`src/rtl/cache_pkg.sv`:
```
`default_nettype none
// ============================================================================
// Module      : cache_pkg
// Description : Shared types for the memory subsystem. Holds the operation
//               code, the address/data word types and the request record
//               that travels through the request queue into the engine.
// Revision    : 1.0  initial release
// ============================================================================
package cache_pkg;

  localparam int ADDR_WIDTH = 8;
  localparam int DATA_WIDTH = 8;

  typedef enum logic [1:0] {
    Op_INVALID = 2'd0,
    Op_READ    = 2'd1,
    Op_WRITE   = 2'd2
  } Op;

  typedef logic [ADDR_WIDTH-1:0] UbitAddr;
  typedef logic [DATA_WIDTH-1:0] UbitData;

  typedef struct packed {
    Op       op;
    UbitAddr addr;
    UbitData data;
  } MemReq;

endpackage
`default_nettype wire

```
`src/rtl/main_memory_if.sv`:
```
`default_nettype none
// ============================================================================
// Module      : MemBus
// Description : Request/response bus between a requester and main_memory.
//               The requester presents one {op, addr, data} per cycle with
//               no backpressure; the memory returns read data with a
//               one-cycle rsp_vld strobe.
// Ports       : req_op, req_addr, req_data  requester -> memory
//               rsp_vld, rsp_data           memory -> requester
// Revision    : 1.0  initial release
// ============================================================================
interface MemBus;
  import cache_pkg::*;

  Op       req_op;
  UbitAddr req_addr;
  UbitData req_data;
  logic    rsp_vld;
  UbitData rsp_data;

  modport master (
    output req_op,
    output req_addr,
    output req_data,
    input  rsp_vld,
    input  rsp_data
  );

  modport slave (
    input  req_op,
    input  req_addr,
    input  req_data,
    output rsp_vld,
    output rsp_data
  );

endinterface
`default_nettype wire

```
`src/rtl/main_memory_queue.sv`:
```
`default_nettype none
// ============================================================================
// Module      : mem_queue
// Description : Synchronous FIFO of MemReq records. A push while full is
//               accepted only when a pop happens in the same cycle, so the
//               freed slot is reused immediately.
// Ports       : clk, rst           clock, synchronous active-high reset
//               i_push, i_push_data enqueue request
//               i_pop               dequeue head (ignored when empty)
//               o_head              current head entry
//               o_full, o_empty     occupancy flags
// Revision    : 1.0  initial release
// ============================================================================
module mem_queue
  import cache_pkg::*;
#(
  parameter int DEPTH = 4
) (
  input  wire   clk,
  input  wire   rst,
  input  wire   i_push,
  input  MemReq i_push_data,
  input  wire   i_pop,
  output MemReq o_head,
  output logic  o_full,
  output logic  o_empty
);

  localparam int PTR_W = (DEPTH > 1) ? $clog2(DEPTH) : 1;
  localparam logic [PTR_W:0] C_DEPTH = (PTR_W + 1)'(DEPTH);

  MemReq            r_buf [DEPTH];
  logic [PTR_W-1:0] r_wr_ptr;
  logic [PTR_W-1:0] r_rd_ptr;
  logic [PTR_W:0]   r_count;

  logic w_pop;
  logic w_push;

  assign w_pop  = i_pop && !o_empty;
  assign w_push = i_push && (!o_full || w_pop);

  always_ff @(posedge clk) begin
    if (rst) begin
      r_wr_ptr <= '0;
      r_rd_ptr <= '0;
      r_count  <= '0;
    end else begin
      if (w_push) begin
        r_buf[r_wr_ptr] <= i_push_data;
        r_wr_ptr        <= r_wr_ptr + PTR_W'(1);
      end
      if (w_pop) begin
        r_rd_ptr <= r_rd_ptr + PTR_W'(1);
      end
      if (w_push && !w_pop) begin
        r_count <= r_count + (PTR_W + 1)'(1);
      end else if (w_pop && !w_push) begin
        r_count <= r_count - (PTR_W + 1)'(1);
      end
    end
  end

  assign o_head  = r_buf[r_rd_ptr];
  assign o_full  = (r_count == C_DEPTH);
  assign o_empty = (r_count == '0);

endmodule
`default_nettype wire

```
`src/rtl/main_memory.sv`:
```
`default_nettype none
// ============================================================================
// Module      : main_memory
// Description : Fixed-latency word memory. Requests are accepted every cycle
//               into an in-order queue; a single engine executes one op at a
//               time, completing it LATENCY cycles after it entered. The
//               engine spends the completion cycle BUSY and only picks up
//               the next op from IDLE one cycle later.
// Ports       : clk       clock
//               rst       synchronous active-high reset
//               rx_bp     MemBus slave (requests in, read responses out)
//               overflow  sticky: a request was dropped on a full queue
// Revision    : 1.0  initial release
// ============================================================================
module main_memory
  import cache_pkg::*;
#(
  parameter int LATENCY     = 4,
  parameter int QUEUE_DEPTH = 4
) (
  input  wire        clk,
  input  wire        rst,
  MemBus.slave       rx_bp,
  output logic       overflow
);

  localparam int MEM_WORDS = 2 ** ADDR_WIDTH;

  localparam logic [0:0] S_IDLE = 1'b0;
  localparam logic [0:0] S_BUSY = 1'b1;

  // Loaded on entry; the op completes on the edge where the count is 1,
  // and count 0 marks the completion cycle itself.
  localparam logic [3:0] C_CNT_LOAD = 4'(LATENCY - 1);

  logic [0:0] r_state;
  logic [3:0] r_cnt;
  MemReq      r_eng;
  UbitData    r_mem [MEM_WORDS];
  logic       r_rsp_vld;
  UbitData    r_rsp_data;
  logic       r_overflow;

  MemReq w_in_req;
  MemReq w_q_head;
  logic  w_q_full;
  logic  w_q_empty;
  logic  w_req_vld;
  logic  w_idle;
  logic  w_pop;
  logic  w_bypass;
  logic  w_push;
  logic  w_drop;

  always_comb begin
    w_in_req      = '0;
    w_in_req.op   = rx_bp.req_op;
    w_in_req.addr = rx_bp.req_addr;
    w_in_req.data = rx_bp.req_data;
  end

  assign w_req_vld = (rx_bp.req_op != Op_INVALID);
  assign w_idle    = (r_state == S_IDLE);
  // Queued work always goes first so completion order equals arrival order.
  assign w_pop     = w_idle && !w_q_empty;
  assign w_bypass  = w_idle && w_q_empty && w_req_vld;
  assign w_push    = w_req_vld && !w_bypass;
  assign w_drop    = w_push && w_q_full && !w_pop;

  mem_queue #(
    .DEPTH (QUEUE_DEPTH)
  ) u_queue (
    .clk         (clk),
    .rst         (rst),
    .i_push      (w_push),
    .i_push_data (w_in_req),
    .i_pop       (w_pop),
    .o_head      (w_q_head),
    .o_full      (w_q_full),
    .o_empty     (w_q_empty)
  );

  always_ff @(posedge clk) begin
    if (rst) begin
      r_state    <= S_IDLE;
      r_cnt      <= '0;
      r_eng      <= '0;
      r_rsp_vld  <= 1'b0;
      r_rsp_data <= '0;
      for (int i = 0; i < MEM_WORDS; i++) begin
        r_mem[i] <= '0;
      end
    end else begin
      r_rsp_vld <= 1'b0;
      if (r_state == S_IDLE) begin
        if (w_pop) begin
          r_eng   <= w_q_head;
          r_cnt   <= C_CNT_LOAD;
          r_state <= S_BUSY;
        end else if (w_bypass) begin
          r_eng   <= w_in_req;
          r_cnt   <= C_CNT_LOAD;
          r_state <= S_BUSY;
        end
      end else begin
        if (r_cnt == 4'd1) begin
          r_cnt <= '0;
          if (r_eng.op == Op_READ) begin
            r_rsp_vld  <= 1'b1;
            r_rsp_data <= r_mem[r_eng.addr];
          end else if (r_eng.op == Op_WRITE) begin
            r_mem[r_eng.addr] <= r_eng.data;
          end
        end else if (r_cnt == 4'd0) begin
          r_state <= S_IDLE;
        end else begin
          r_cnt <= r_cnt - 4'd1;
        end
      end
    end
  end

  always_ff @(posedge clk) begin
    if (rst) begin
      r_overflow <= 1'b0;
    end else if (w_drop) begin
      r_overflow <= 1'b1;
    end
  end

  assign rx_bp.rsp_vld  = r_rsp_vld;
  assign rx_bp.rsp_data = r_rsp_data;
  assign overflow       = r_overflow;

endmodule
`default_nettype wire

```
`src/flat_wrapper.sv`:
```
// flat-port wrapper written by rule: the top's interface ports become plain ports
module main_memory_flat import cache_pkg::*;
#(
  parameter int LATENCY     = 4,
  parameter int QUEUE_DEPTH = 4
)
  (clk, rst, overflow, rx_bp_req_op, rx_bp_req_addr, rx_bp_req_data, rx_bp_rsp_vld, rx_bp_rsp_data);
  MemBus rx_bp_i ();
  input  wire clk;
  input  wire rst;
  output logic overflow;
  input wire logic [$bits(rx_bp_i.req_op)-1:0] rx_bp_req_op;
  input wire logic [$bits(rx_bp_i.req_addr)-1:0] rx_bp_req_addr;
  input wire logic [$bits(rx_bp_i.req_data)-1:0] rx_bp_req_data;
  output wire logic [$bits(rx_bp_i.rsp_vld)-1:0] rx_bp_rsp_vld;
  output wire logic [$bits(rx_bp_i.rsp_data)-1:0] rx_bp_rsp_data;
  assign rx_bp_i.req_op = rx_bp_req_op;
  assign rx_bp_i.req_addr = rx_bp_req_addr;
  assign rx_bp_i.req_data = rx_bp_req_data;
  assign rx_bp_rsp_vld = rx_bp_i.rsp_vld;
  assign rx_bp_rsp_data = rx_bp_i.rsp_data;
  main_memory #(.LATENCY(LATENCY), .QUEUE_DEPTH(QUEUE_DEPTH)) u_core (.clk(clk), .rst(rst), .rx_bp(rx_bp_i), .overflow(overflow));
endmodule
```
`config.mk`:
```
export PLATFORM = ihp-sg13g2
export DESIGN_NAME = main_memory_flat
export DESIGN_NICKNAME = d
export VERILOG_FILES = /design/src/rtl/cache_pkg.sv /design/src/rtl/main_memory_if.sv /design/src/rtl/main_memory_queue.sv /design/src/rtl/main_memory.sv /design/src/flat_wrapper.sv
export SDC_FILE = /design/constraint.sdc
export NUM_CORES = 2
export LEC_CHECK = 0
export BUFFER_PORTS_ARGS = -buffer_cell sg13g2_buf_2
export CAP_MARGIN = 25
export CELL_PAD_IN_SITES_DETAIL_PLACEMENT = 0
export CELL_PAD_IN_SITES_GLOBAL_PLACEMENT = 2
export CORE_MARGIN = 24
export CORE_UTILIZATION = 28
export CTS_CLUSTER_DIAMETER = 50
export DETAILED_ROUTE_END_ITERATION = 8
export PLACE_DENSITY_LB_ADDON = 0.3
export SLEW_MARGIN = 20
export SYNTH_ARGS = -nofsm -noshare
export SYNTH_HDL_FRONTEND = slang
export SYNTH_SLANG_ARGS = --single-unit
```
`constraint.sdc`:
```
create_clock -name clk -period 2.7 [get_ports clk]
set_input_delay 0.54 -clock clk [delete_from_list [all_inputs] [get_ports clk]]
set_output_delay 0.54 -clock clk [all_outputs]
set_load 0.1 [all_outputs]
```
`ihp-sg13g2_excerpts/config.mk`:
```
# Excerpt of ihp-sg13g2/config.mk
# The design's config.mk overrides what is set with ?=.
export DONT_USE_CELLS += \
sg13g2_lgcp_1 \
sg13g2_sighold \
sg13g2_slgcp_1 \
sg13g2_dfrbp_2
export IO_PLACER_V ?= Metal2
export IO_PLACER_H ?= Metal3
export MIN_ROUTING_LAYER    ?= Metal2
export MAX_ROUTING_LAYER    ?= Metal5
```
`ihp-sg13g2_excerpts/tech.lef`:
```
# Excerpt of ihp-sg13g2/lef/sg13g2_tech.lef
LAYER Metal1
  TYPE ROUTING ;
  DIRECTION HORIZONTAL ;
  PITCH 0.42 ;
  WIDTH 0.16 ;
END Metal1
LAYER Metal2
  TYPE ROUTING ;
  DIRECTION VERTICAL ;
  PITCH 0.48 ;
  WIDTH 0.20 ;
END Metal2
LAYER Metal3
  TYPE ROUTING ;
  DIRECTION HORIZONTAL ;
  PITCH 0.42 ;
  WIDTH 0.20 ;
END Metal3
LAYER Metal4
  TYPE ROUTING ;
  DIRECTION VERTICAL ;
  PITCH 0.48 ;
  WIDTH 0.20 ;
END Metal4
LAYER Metal5
  TYPE ROUTING ;
  DIRECTION HORIZONTAL ;
  PITCH 0.42 ;
  WIDTH 0.20 ;
END Metal5
# Excerpt of ihp-sg13g2/lef/sg13g2_stdcell.lef
SITE CoreSite
  CLASS CORE ;
  SIZE 0.48 BY 3.78 ;
END CoreSite
```
`ihp-sg13g2_excerpts/setRC.tcl`:
```
# Excerpt of ihp-sg13g2/setRC.tcl
# Resistance in kohm and capacitance in pF, per um of wire. Final timing uses extracted values instead.
set_layer_rc -layer Metal2 -resistance 2.53519E-03 -capacitance 1.69121E-04
set_layer_rc -layer Metal3 -resistance 1.54329E-03 -capacitance 1.82832E-04
set_layer_rc -layer Metal4 -resistance 6.31424E-04 -capacitance 1.66454E-04
set_layer_rc -layer Metal5 -resistance 6.84051E-04 -capacitance 8.57431E-05
set_wire_rc -signal -resistance 2.07259E-03 -capacitance 1.73072E-04
set_wire_rc -clock -resistance 2.48603E-03 -capacitance 1.44812E-04
```
`ihp-sg13g2_excerpts/cells.lib`:
```
/* Excerpt of the cell library that the flow read, with its values unchanged. It holds, for a
   selection of cell families, the type with the most total area after synthesis. It also covers
   part of the worst setup path after layout. Some of that path's arcs have their delay table, with
   only the index points near the path's slews and loads. Of an arc's conditions, only those that
   set its delay on the path are kept. Further tables are examples, with their first few index
   points only. Other cells, attributes and tables are omitted. */
/* ihp-sg13g2/lib/sg13g2_stdcell_typ_1p20V_25C.lib */
library (sg13g2_stdcell_typ_1p20V_25C) {
  delay_model : table_lookup;
  capacitive_load_unit (1,pf);
  leakage_power_unit : "1pW";
  time_unit : "1ns";
  voltage_unit : "1V";
  input_threshold_pct_fall : 50;
  input_threshold_pct_rise : 50;
  nom_temperature : 25;
  nom_voltage : 1.2;
  output_threshold_pct_fall : 50;
  output_threshold_pct_rise : 50;
  slew_lower_threshold_pct_fall : 20;
  slew_lower_threshold_pct_rise : 20;
  slew_upper_threshold_pct_fall : 80;
  slew_upper_threshold_pct_rise : 80;
  operating_conditions (sg13g2_stdcell_typ_1p20V_25C) {
    process : 1;
    temperature : 25;
    voltage : 1.2;
  }
  lu_table_template (TIMING_DELAY_7x7ds1) {
    variable_1 : input_net_transition;
    variable_2 : total_output_net_capacitance;
  }
  power_lut_template (passive_POWER_7x1ds1) {
    variable_1 : input_transition_time;
  }
  cell (sg13g2_a221oi_1) {
    area : 14.5152;
    pin (Y) {
      direction : "output";
      function : "!((A1*A2)+(B1*B2)+C1)";
      timing () {
        related_pin : "B1";
        timing_sense : negative_unate;
        timing_type : combinational;
        when : "(A1 * !A2 * B2 * !C1)";
        cell_fall (TIMING_DELAY_7x7ds1) {
          index_1 ("0.0186, 0.0966, 0.174, 0.3294");
          index_2 ("0.001, 0.0234");
          values ( \
            "0.0456987, 0.140543", \
            "0.0772352, 0.182867", \
            "0.0973099, 0.22022", \
            "0.125271, 0.279726" \
          );
        }
      }
    }
    pin (A1) {
      direction : "input";
      capacitance : 0.00296655;
    }
    pin (A2) {
      direction : "input";
      capacitance : 0.00300247;
    }
    pin (B1) {
      direction : "input";
      capacitance : 0.00292453;
    }
    pin (B2) {
      direction : "input";
      capacitance : 0.00302059;
    }
    pin (C1) {
      direction : "input";
      capacitance : 0.0028559;
    }
  }
  cell (sg13g2_buf_4) {
    area : 14.5152;
    pin (X) {
      direction : "output";
      function : "A";
      timing () {
        related_pin : "A";
        timing_sense : positive_unate;
        timing_type : combinational;
        cell_rise (TIMING_DELAY_7x7ds1) {
          index_1 ("0.0966, 0.174");
          index_2 ("0.0936, 0.156");
          values ( \
            "0.189354, 0.233147", \
            "0.221334, 0.264958" \
          );
        }
      }
    }
    pin (A) {
      direction : "input";
      capacitance : 0.00370215;
    }
  }
  cell (sg13g2_dfrbpq_1) {
    area : 48.9888;
    cell_leakage_power : 510.516;
    pin (Q) {
      direction : "output";
      function : "IQ";
      timing () {
        related_pin : "CLK";
        timing_sense : non_unate;
        timing_type : rising_edge;
        cell_rise (TIMING_DELAY_7x7ds1) {
          index_1 ("0.0186, 0.0966");
          index_2 ("0.001, 0.0234, 0.039");
          values ( \
            "0.156312, 0.221556, 0.264872", \
            "0.193883, 0.259702, 0.303134" \
          );
        }
      }
    }
    pin (CLK) {
      direction : "input";
      capacitance : 0.00276968;
      internal_power () {
        rise_power (passive_POWER_7x1ds1) {
          index_1 ("0.0186, 0.0966, 0.174");
          values ( \
            "0.0110468, 0.0106605, 0.0106869" \
          );
        }
      }
    }
    pin (D) {
      direction : "input";
      capacitance : 0.00141962;
    }
    pin (RESET_B) {
      direction : "input";
      capacitance : 0.00508666;
    }
    ff (IQ,IQN) {
      clear : "RESET_B'";
      clocked_on : "CLK";
      next_state : "D";
    }
  }
  cell (sg13g2_mux2_1) {
    area : 18.144;
    cell_leakage_power : 246.339;
    pin (X) {
      direction : "output";
      function : "(!S*A0)+(S*A1)";
    }
    pin (A0) {
      direction : "input";
      capacitance : 0.00278055;
    }
    pin (A1) {
      direction : "input";
      capacitance : 0.00288461;
    }
    pin (S) {
      direction : "input";
      capacitance : 0.00505031;
    }
  }
  cell (sg13g2_mux4_1) {
    area : 38.1024;
    pin (X) {
      direction : "output";
      function : "(A0*(!S0*!S1))+(A1*(S0*!S1))+(A2*(!S0*S1))+(A3*(S0*S1))";
      timing () {
        related_pin : "A0";
        timing_sense : positive_unate;
        timing_type : combinational;
        cell_fall (TIMING_DELAY_7x7ds1) {
          index_1 ("0.0186, 0.0966");
          index_2 ("0.039, 0.0648, 0.108");
          values ( \
            "0.27888, 0.338862, 0.435718", \
            "0.310727, 0.371028, 0.467848" \
          );
        }
      }
      timing () {
        related_pin : "S0";
        timing_sense : negative_unate;
        timing_type : combinational;
        when : "(A2 * !A3 * S1)";
        cell_fall (TIMING_DELAY_7x7ds1) {
          index_1 ("0.3294, 0.6408");
          index_2 ("0.001, 0.0234, 0.039");
          values ( \
            "0.296848, 0.377372, 0.417106", \
            "0.352369, 0.433161, 0.472763" \
          );
        }
      }
    }
    pin (A0) {
      direction : "input";
      capacitance : 0.0027824;
    }
    pin (A1) {
      direction : "input";
      capacitance : 0.00275974;
    }
    pin (A2) {
      direction : "input";
      capacitance : 0.00278105;
    }
    pin (A3) {
      direction : "input";
      capacitance : 0.00284281;
    }
    pin (S0) {
      direction : "input";
      capacitance : 0.00824878;
    }
    pin (S1) {
      direction : "input";
      capacitance : 0.00501805;
    }
  }
  cell (sg13g2_nor2_1) {
    area : 7.2576;
    pin (Y) {
      direction : "output";
      function : "!(A+B)";
      timing () {
        related_pin : "B";
        timing_sense : negative_unate;
        timing_type : combinational;
        cell_rise (TIMING_DELAY_7x7ds1) {
          index_1 ("0.174, 0.3294, 0.6408");
          index_2 ("0.0234, 0.039");
          values ( \
            "0.236449, 0.327929", \
            "0.294866, 0.395804", \
            "0.382659, 0.507416" \
          );
        }
      }
    }
    pin (A) {
      direction : "input";
      capacitance : 0.00304068;
    }
    pin (B) {
      direction : "input";
      capacitance : 0.00291906;
    }
  }
  cell (sg13g2_nor2b_1) {
    area : 9.072;
    cell_leakage_power : 130.258;
    pin (Y) {
      direction : "output";
      function : "!(A+!B_N)";
    }
    pin (A) {
      direction : "input";
      capacitance : 0.00292348;
    }
    pin (B_N) {
      direction : "input";
      capacitance : 0.00226593;
    }
  }
  cell (sg13g2_or4_1) {
    area : 14.5152;
    pin (X) {
      direction : "output";
      function : "(A+B+C+D)";
      timing () {
        related_pin : "C";
        timing_sense : positive_unate;
        timing_type : combinational;
        cell_rise (TIMING_DELAY_7x7ds1) {
          index_1 ("0.174, 0.3294");
          index_2 ("0.0234, 0.039");
          values ( \
            "0.197958, 0.241579", \
            "0.238558, 0.282223" \
          );
        }
      }
    }
    pin (A) {
      direction : "input";
      capacitance : 0.00258785;
    }
    pin (B) {
      direction : "input";
      capacitance : 0.00249715;
    }
    pin (C) {
      direction : "input";
      capacitance : 0.00246439;
    }
    pin (D) {
      direction : "input";
      capacitance : 0.00238229;
    }
  }
}
```
### The excerpt's cells in the synthesized netlist

Cells by type:

| library cell | count | area (um2) |
|---|---|---|
| dfrbpq_1 | 2162 | 105913.8 |
| mux2_1 | 2153 | 39064.0 |
| nor2b_1 | 2068 | 18760.9 |
| mux4_1 | 433 | 16498.3 |
| buf_4 | 221 | 3207.9 |
| a221oi_1 | 83 | 1204.8 |
| nor2_1 | 77 | 558.8 |
| or4_1 | 7 | 101.6 |
| types not in the excerpt (28) | 2171 | 22467.1 |
| total | 9375 | 207777.2 |

### Slew, load and delay along the final worst setup path

Extracted parasitics: loads include the wires, and delays are computed at the effective capacitance, not at the whole load.

| start of the path | value |
|---|---|
| path kind | reg-to-reg |
| clock arrival at the launching flip-flop | 0.5120 ns |

Arc by arc:

| library cell | pins | edge in and out | input wire delay (ns) | input transition (ns) | load capacitance (pF) | arc delay (ns) |
|---|---|---|---|---|---|---|
| dfrbpq_1 | CLK -> Q | rise -> rise | 0.0000 | 0.0231 | 0.0290 | 0.2391 |
| buf_4 | A -> X | rise -> rise | 0.0003 | 0.1232 | 0.1193 | 0.2088 |
| buf_1 | A -> X | rise -> rise | 0.0180 | 0.1356 | 0.0485 | 0.2293 |
| buf_1 | A -> X | rise -> rise | 0.0010 | 0.2022 | 0.1029 | 0.3955 |
| mux4_1 | S0 -> X | rise -> fall | 0.0039 | 0.4208 | 0.0130 | 0.3561 |
| mux4_1 | A0 -> X | fall -> fall | 0.0002 | 0.0755 | 0.0583 | 0.3447 |
| nor2_1 | B -> Y | fall -> rise | 0.0050 | 0.2004 | 0.0285 | 0.2765 |
| or4_1 | C -> X | rise -> rise | 0.0012 | 0.2604 | 0.0305 | 0.2398 |
| a221oi_1 | B1 -> Y | rise -> fall | 0.0011 | 0.1320 | 0.0027 | 0.0951 |

| at the end point | value |
|---|---|
| data arrival time | 2.9279 ns |
| required time | 3.0863 ns |
| path slack | 0.1584 ns |

==> reports/qor.csv <==
stage,metric,value,unit
status,outcome,"complete, but fails checks",
status,failing checks,max-fanout violations,
synthesis,Post-Syn Instances,9375,
timing,pins over their fanout limit,5,
cts,total CTS buffers,493,
worst_setup_path,CP max-delay cell,buf_1,
worst_setup_path,Crit Path Max Fanout,8,
power_and_ir_drop,Worst VDD drop,11.7,mV
cts,clk sinks,2162,
worst_setup_path,Worst EP arrival,2.93,ns
worst_setup_path,reg2reg path depth,8,
worst_setup_path,critical path class,reg2reg,
detailed_routing,WL per Instance,40.8,um
place,RePlAce Congestion,0.466,
global_routing,vias in the first global route,82300,
synthesis,distinct cell type count after synthesis,36,
timing,Max-slew headroom,71.1,%
finish,P&R area growth vs syn,22.0,%
finish,nets@finish,12600,
power_and_ir_drop,Switching Fraction,18.7,%
timing,RSZ-0062 raised after global routing,no,
global_routing,first-pass GRT wire length,736000,um
cts,TritonCTS clock tree,built,
timing,fin. max-slew vios,0,
power_and_ir_drop,P_sw,0.0181,W
detailed_routing,length of routed Metal4 wiring,9280,um
timing,fmax,393,MHz
power_and_ir_drop,pwr dens,383,nW/um2
worst_setup_path,Critical Path RT,3.09,ns
worst_setup_path,critical-path cell list,buf_4 -> buf_1 -> buf_1 -> mux4_1 -> mux4_1 -> nor2_1 -> or4_1 -> a221oi_1,
synthesis,Syn. warnings,1,
floorplan,io pins,30,
global_routing,total track usage,7.90,%
floorplan,Initial Util,28.1,%
cts,Clock Path Buffers,4,
timing,Worst Max-Slew Pin Slew,0.724,ns
synthesis,syn_area_per_cell,22.2,um2
floorplan,core box area,739000,um2
run,MaxCap Viol Count,0,
cts,clock slew at reported path FFs,0.02,ns
cts,Clock Tree Root,buf_16,
timing,clk_skew,0.0254,ns
timing,endpoints failing hold,0,
synthesis,Synth area leader,dfrbpq_1,
floorplan,# rows,227,
hold_path,hold_sp,rx_bp_req_addr[3],
synthesis,ys flop type,dfrbpq_1,
timing,final setup violating endpoints,0,
power_and_ir_drop,power share of the sequential group,45.6,%
hold_path,Worst Hold Depth,3,
place,IO buf count,29,
power_and_ir_drop,Comb pwr share,8.2,%
finish,share of layout cells above drive strength 1,11.9,%
worst_setup_path,crit path launch type,flip-flop,
worst_setup_path,Max stage delay on crit path,0.40,ns
synthesis,Yosys top cell area share,51.0,%
detailed_routing,vias per cell,5.91,
power_and_ir_drop,P_leak,32000,nW
worst_setup_path,reg2reg start,u_core.r_eng[8],
detailed_routing,total number of vias,76100,
global_routing,gr ovfl total,0,
global_routing,largest net degree at the start of global routing,17,
detailed_routing,Pre-antenna DRT Iters,5,
finish,fin util,34.3,%
detailed_routing,Top Metal Used,Metal5,
timing,period utilisation layout,94.1,%
cts,CTS H-tree depth,6,
synthesis,register bit count reported by yosys,2162,
floorplan,Die X-Extent,909,um
cts,worst skew pair latency,0.53,ns
hold_path,type of the tightest min-delay check,in2reg,
global_routing,initial antenna violation count,15,
power_and_ir_drop,P_int,0.0789,W
detailed_routing,drt total wl,525000,um
place,post-DP HPWL,399000,um
timing,Period minus WS final,2.54,ns
detailed_routing,ANT nets after route,0,
power_and_ir_drop,Design Power,0.0971,W
worst_setup_path,CP endpoint kind,flip-flop,
worst_setup_path,crit path from,u_core.r_eng[8],
power_and_ir_drop,Clock power frac,46.2,%
timing,Post-Route Setup TNS,0,ns
synthesis,register area share after synthesis,51.0,%
floorplan,Die H,909,um
floorplan,die footprint,827000,um2
detailed_routing,residual DRC count,0,
detailed_routing,WL Metal3,240000,um
detailed_routing,DR iter-0 viols,3510,
detailed_routing,Metal2 wire length,276000,um
floorplan,Tap Count,0,
synthesis,"top cells by area, synth","dfrbpq_1 51%, mux2_1 19%, nor2b_1 9.0%",
synthesis,synthesized area,208000,um2
critical path: cells and delay by family, from the launching register on:
kind / cells / cell delay (ns)
buf+inv: 3 / 0.84
mux: 2 / 0.70
simple gates: 2 / 0.52
flops: 1 / 0.24
compound gates: 1 / 0.10
power by group through the flow:
| stage | combinational [W] | clock, W | sequential (W) |
|---|---|---|---|
| 2_1_floorplan | 0.00497 | 0 | 0.0444 |
| 3_3_place_gp | 0.00795 | 0 | 0.0446 |
| 3_5_place_dp | 0.00796 | 0 | 0.0446 |
| 4_1_cts | 0.00799 | 0.0451 | 0.0443 |
| 5_1_grt | 0.00860 | 0.0466 | 0.0443 |
| 6_report | 0.00792 | 0.0449 | 0.0443 |
logic make-up after synthesis:
kind of cell / Yosys count / share of synthesized area, %
xor+xnor: 5 / 0.0349
buf+inv: 1122 / 6.56
flops: 2162 / 51.0
compound gates: 640 / 3.20
simple gates: 2859 / 12.5
mux: 2586 / 26.7
other cells: 1 / 0.00349
cell usage in the layout (no fill, tap or decap), types with 176 or more instances in the layout:
master    instances
tiehi          2162
o21ai_1         261
nor2b_1        2065
mux2_1         2153
a22oi_1         209
mux4_1          433
buf_16          553
dfrbpq_1       2160
buf_1          1028
buf_8           176
nand2b_1        251
buf_2           314
repair_timing:
item                       in CTS  in global routing
setup buffers                   0                  4
pin swaps                       2                  8
hold endpoints to repair       16                  0
setup endpoints to repair       5                 39
hold buffers                    7                  0
resized for setup               4                 16
layer usage:
metal	vias up	GRT usage, %
Metal5	-	0
Metal4	11	0.104
Metal3	990	13.2
Metal2	35900	18.7
Metal1	39200	-
synth_stat cells, types with 18 or more instances:
master	n
nand2_1	177
buf_4	221
a221oi_1	83
nand2b_1	251
buf_1	547
nand2_2	164
mux4_1	433
buf_8	187
a21oi_1	82
nand3_1	36
dfrbpq_1	2162
mux2_1	2153
nor3_1	18
nor2b_1	2068
buf_2	134
nor2_1	77
a22oi_1	209
o21ai_1	261
registers in the layout, summed over array words and instances, names as in the netlist, 2 cells and up, named ones only:
name,cells
u_core.r_cnt,4
u_core.r_eng,18
u_core.r_mem,2048
u_core.rx_bp.rsp_data,8
u_core.u_queue.r_buf,72
u_core.u_queue.r_count,3
u_core.u_queue.r_rd_ptr,2
u_core.u_queue.r_wr_ptr,2
metrics by stage:
step / instance area (um2) / std cells / hold WS (ns) / setup WS [ns]
after floorplan: 223000 / 11500 / 0.279 / 1.05
after global placement: 225000 / 12000 / 0.290 / -0.0714
after detailed placement: 225000 / 12000 / 0.302 / -0.0119
after CTS: 253000 / 12900 / 0.00186 / 0.00149
after global routing: 253000 / 12900 / 0.0143 / 0.0157
final: 253000 / 12900 / 0.245 / 0.158
final cells by class:
type,count,area [um2]
Fill cell,46200,485000
Antenna cell,3,16.3
Clock inverter,223,1640
Multi-Input combinational cell,6090,88300
Sequential cell,2162,106000
Inverter,17,92.5
Tie cell,2162,15700
Clock buffer,616,26400
Timing Repair Buffer,1610,15400
path summary, 6_finish.rpt:
kind,slack [ns],endpoint
max,0.16,u_core.rx_bp.rsp_data[4]
min,0.25,u_core.r_eng[11]
max reg2reg,0.16,u_core.rx_bp.rsp_data[4]
min reg2reg,0.31,u_core.overflow
(Power assumes the default switching activity.)
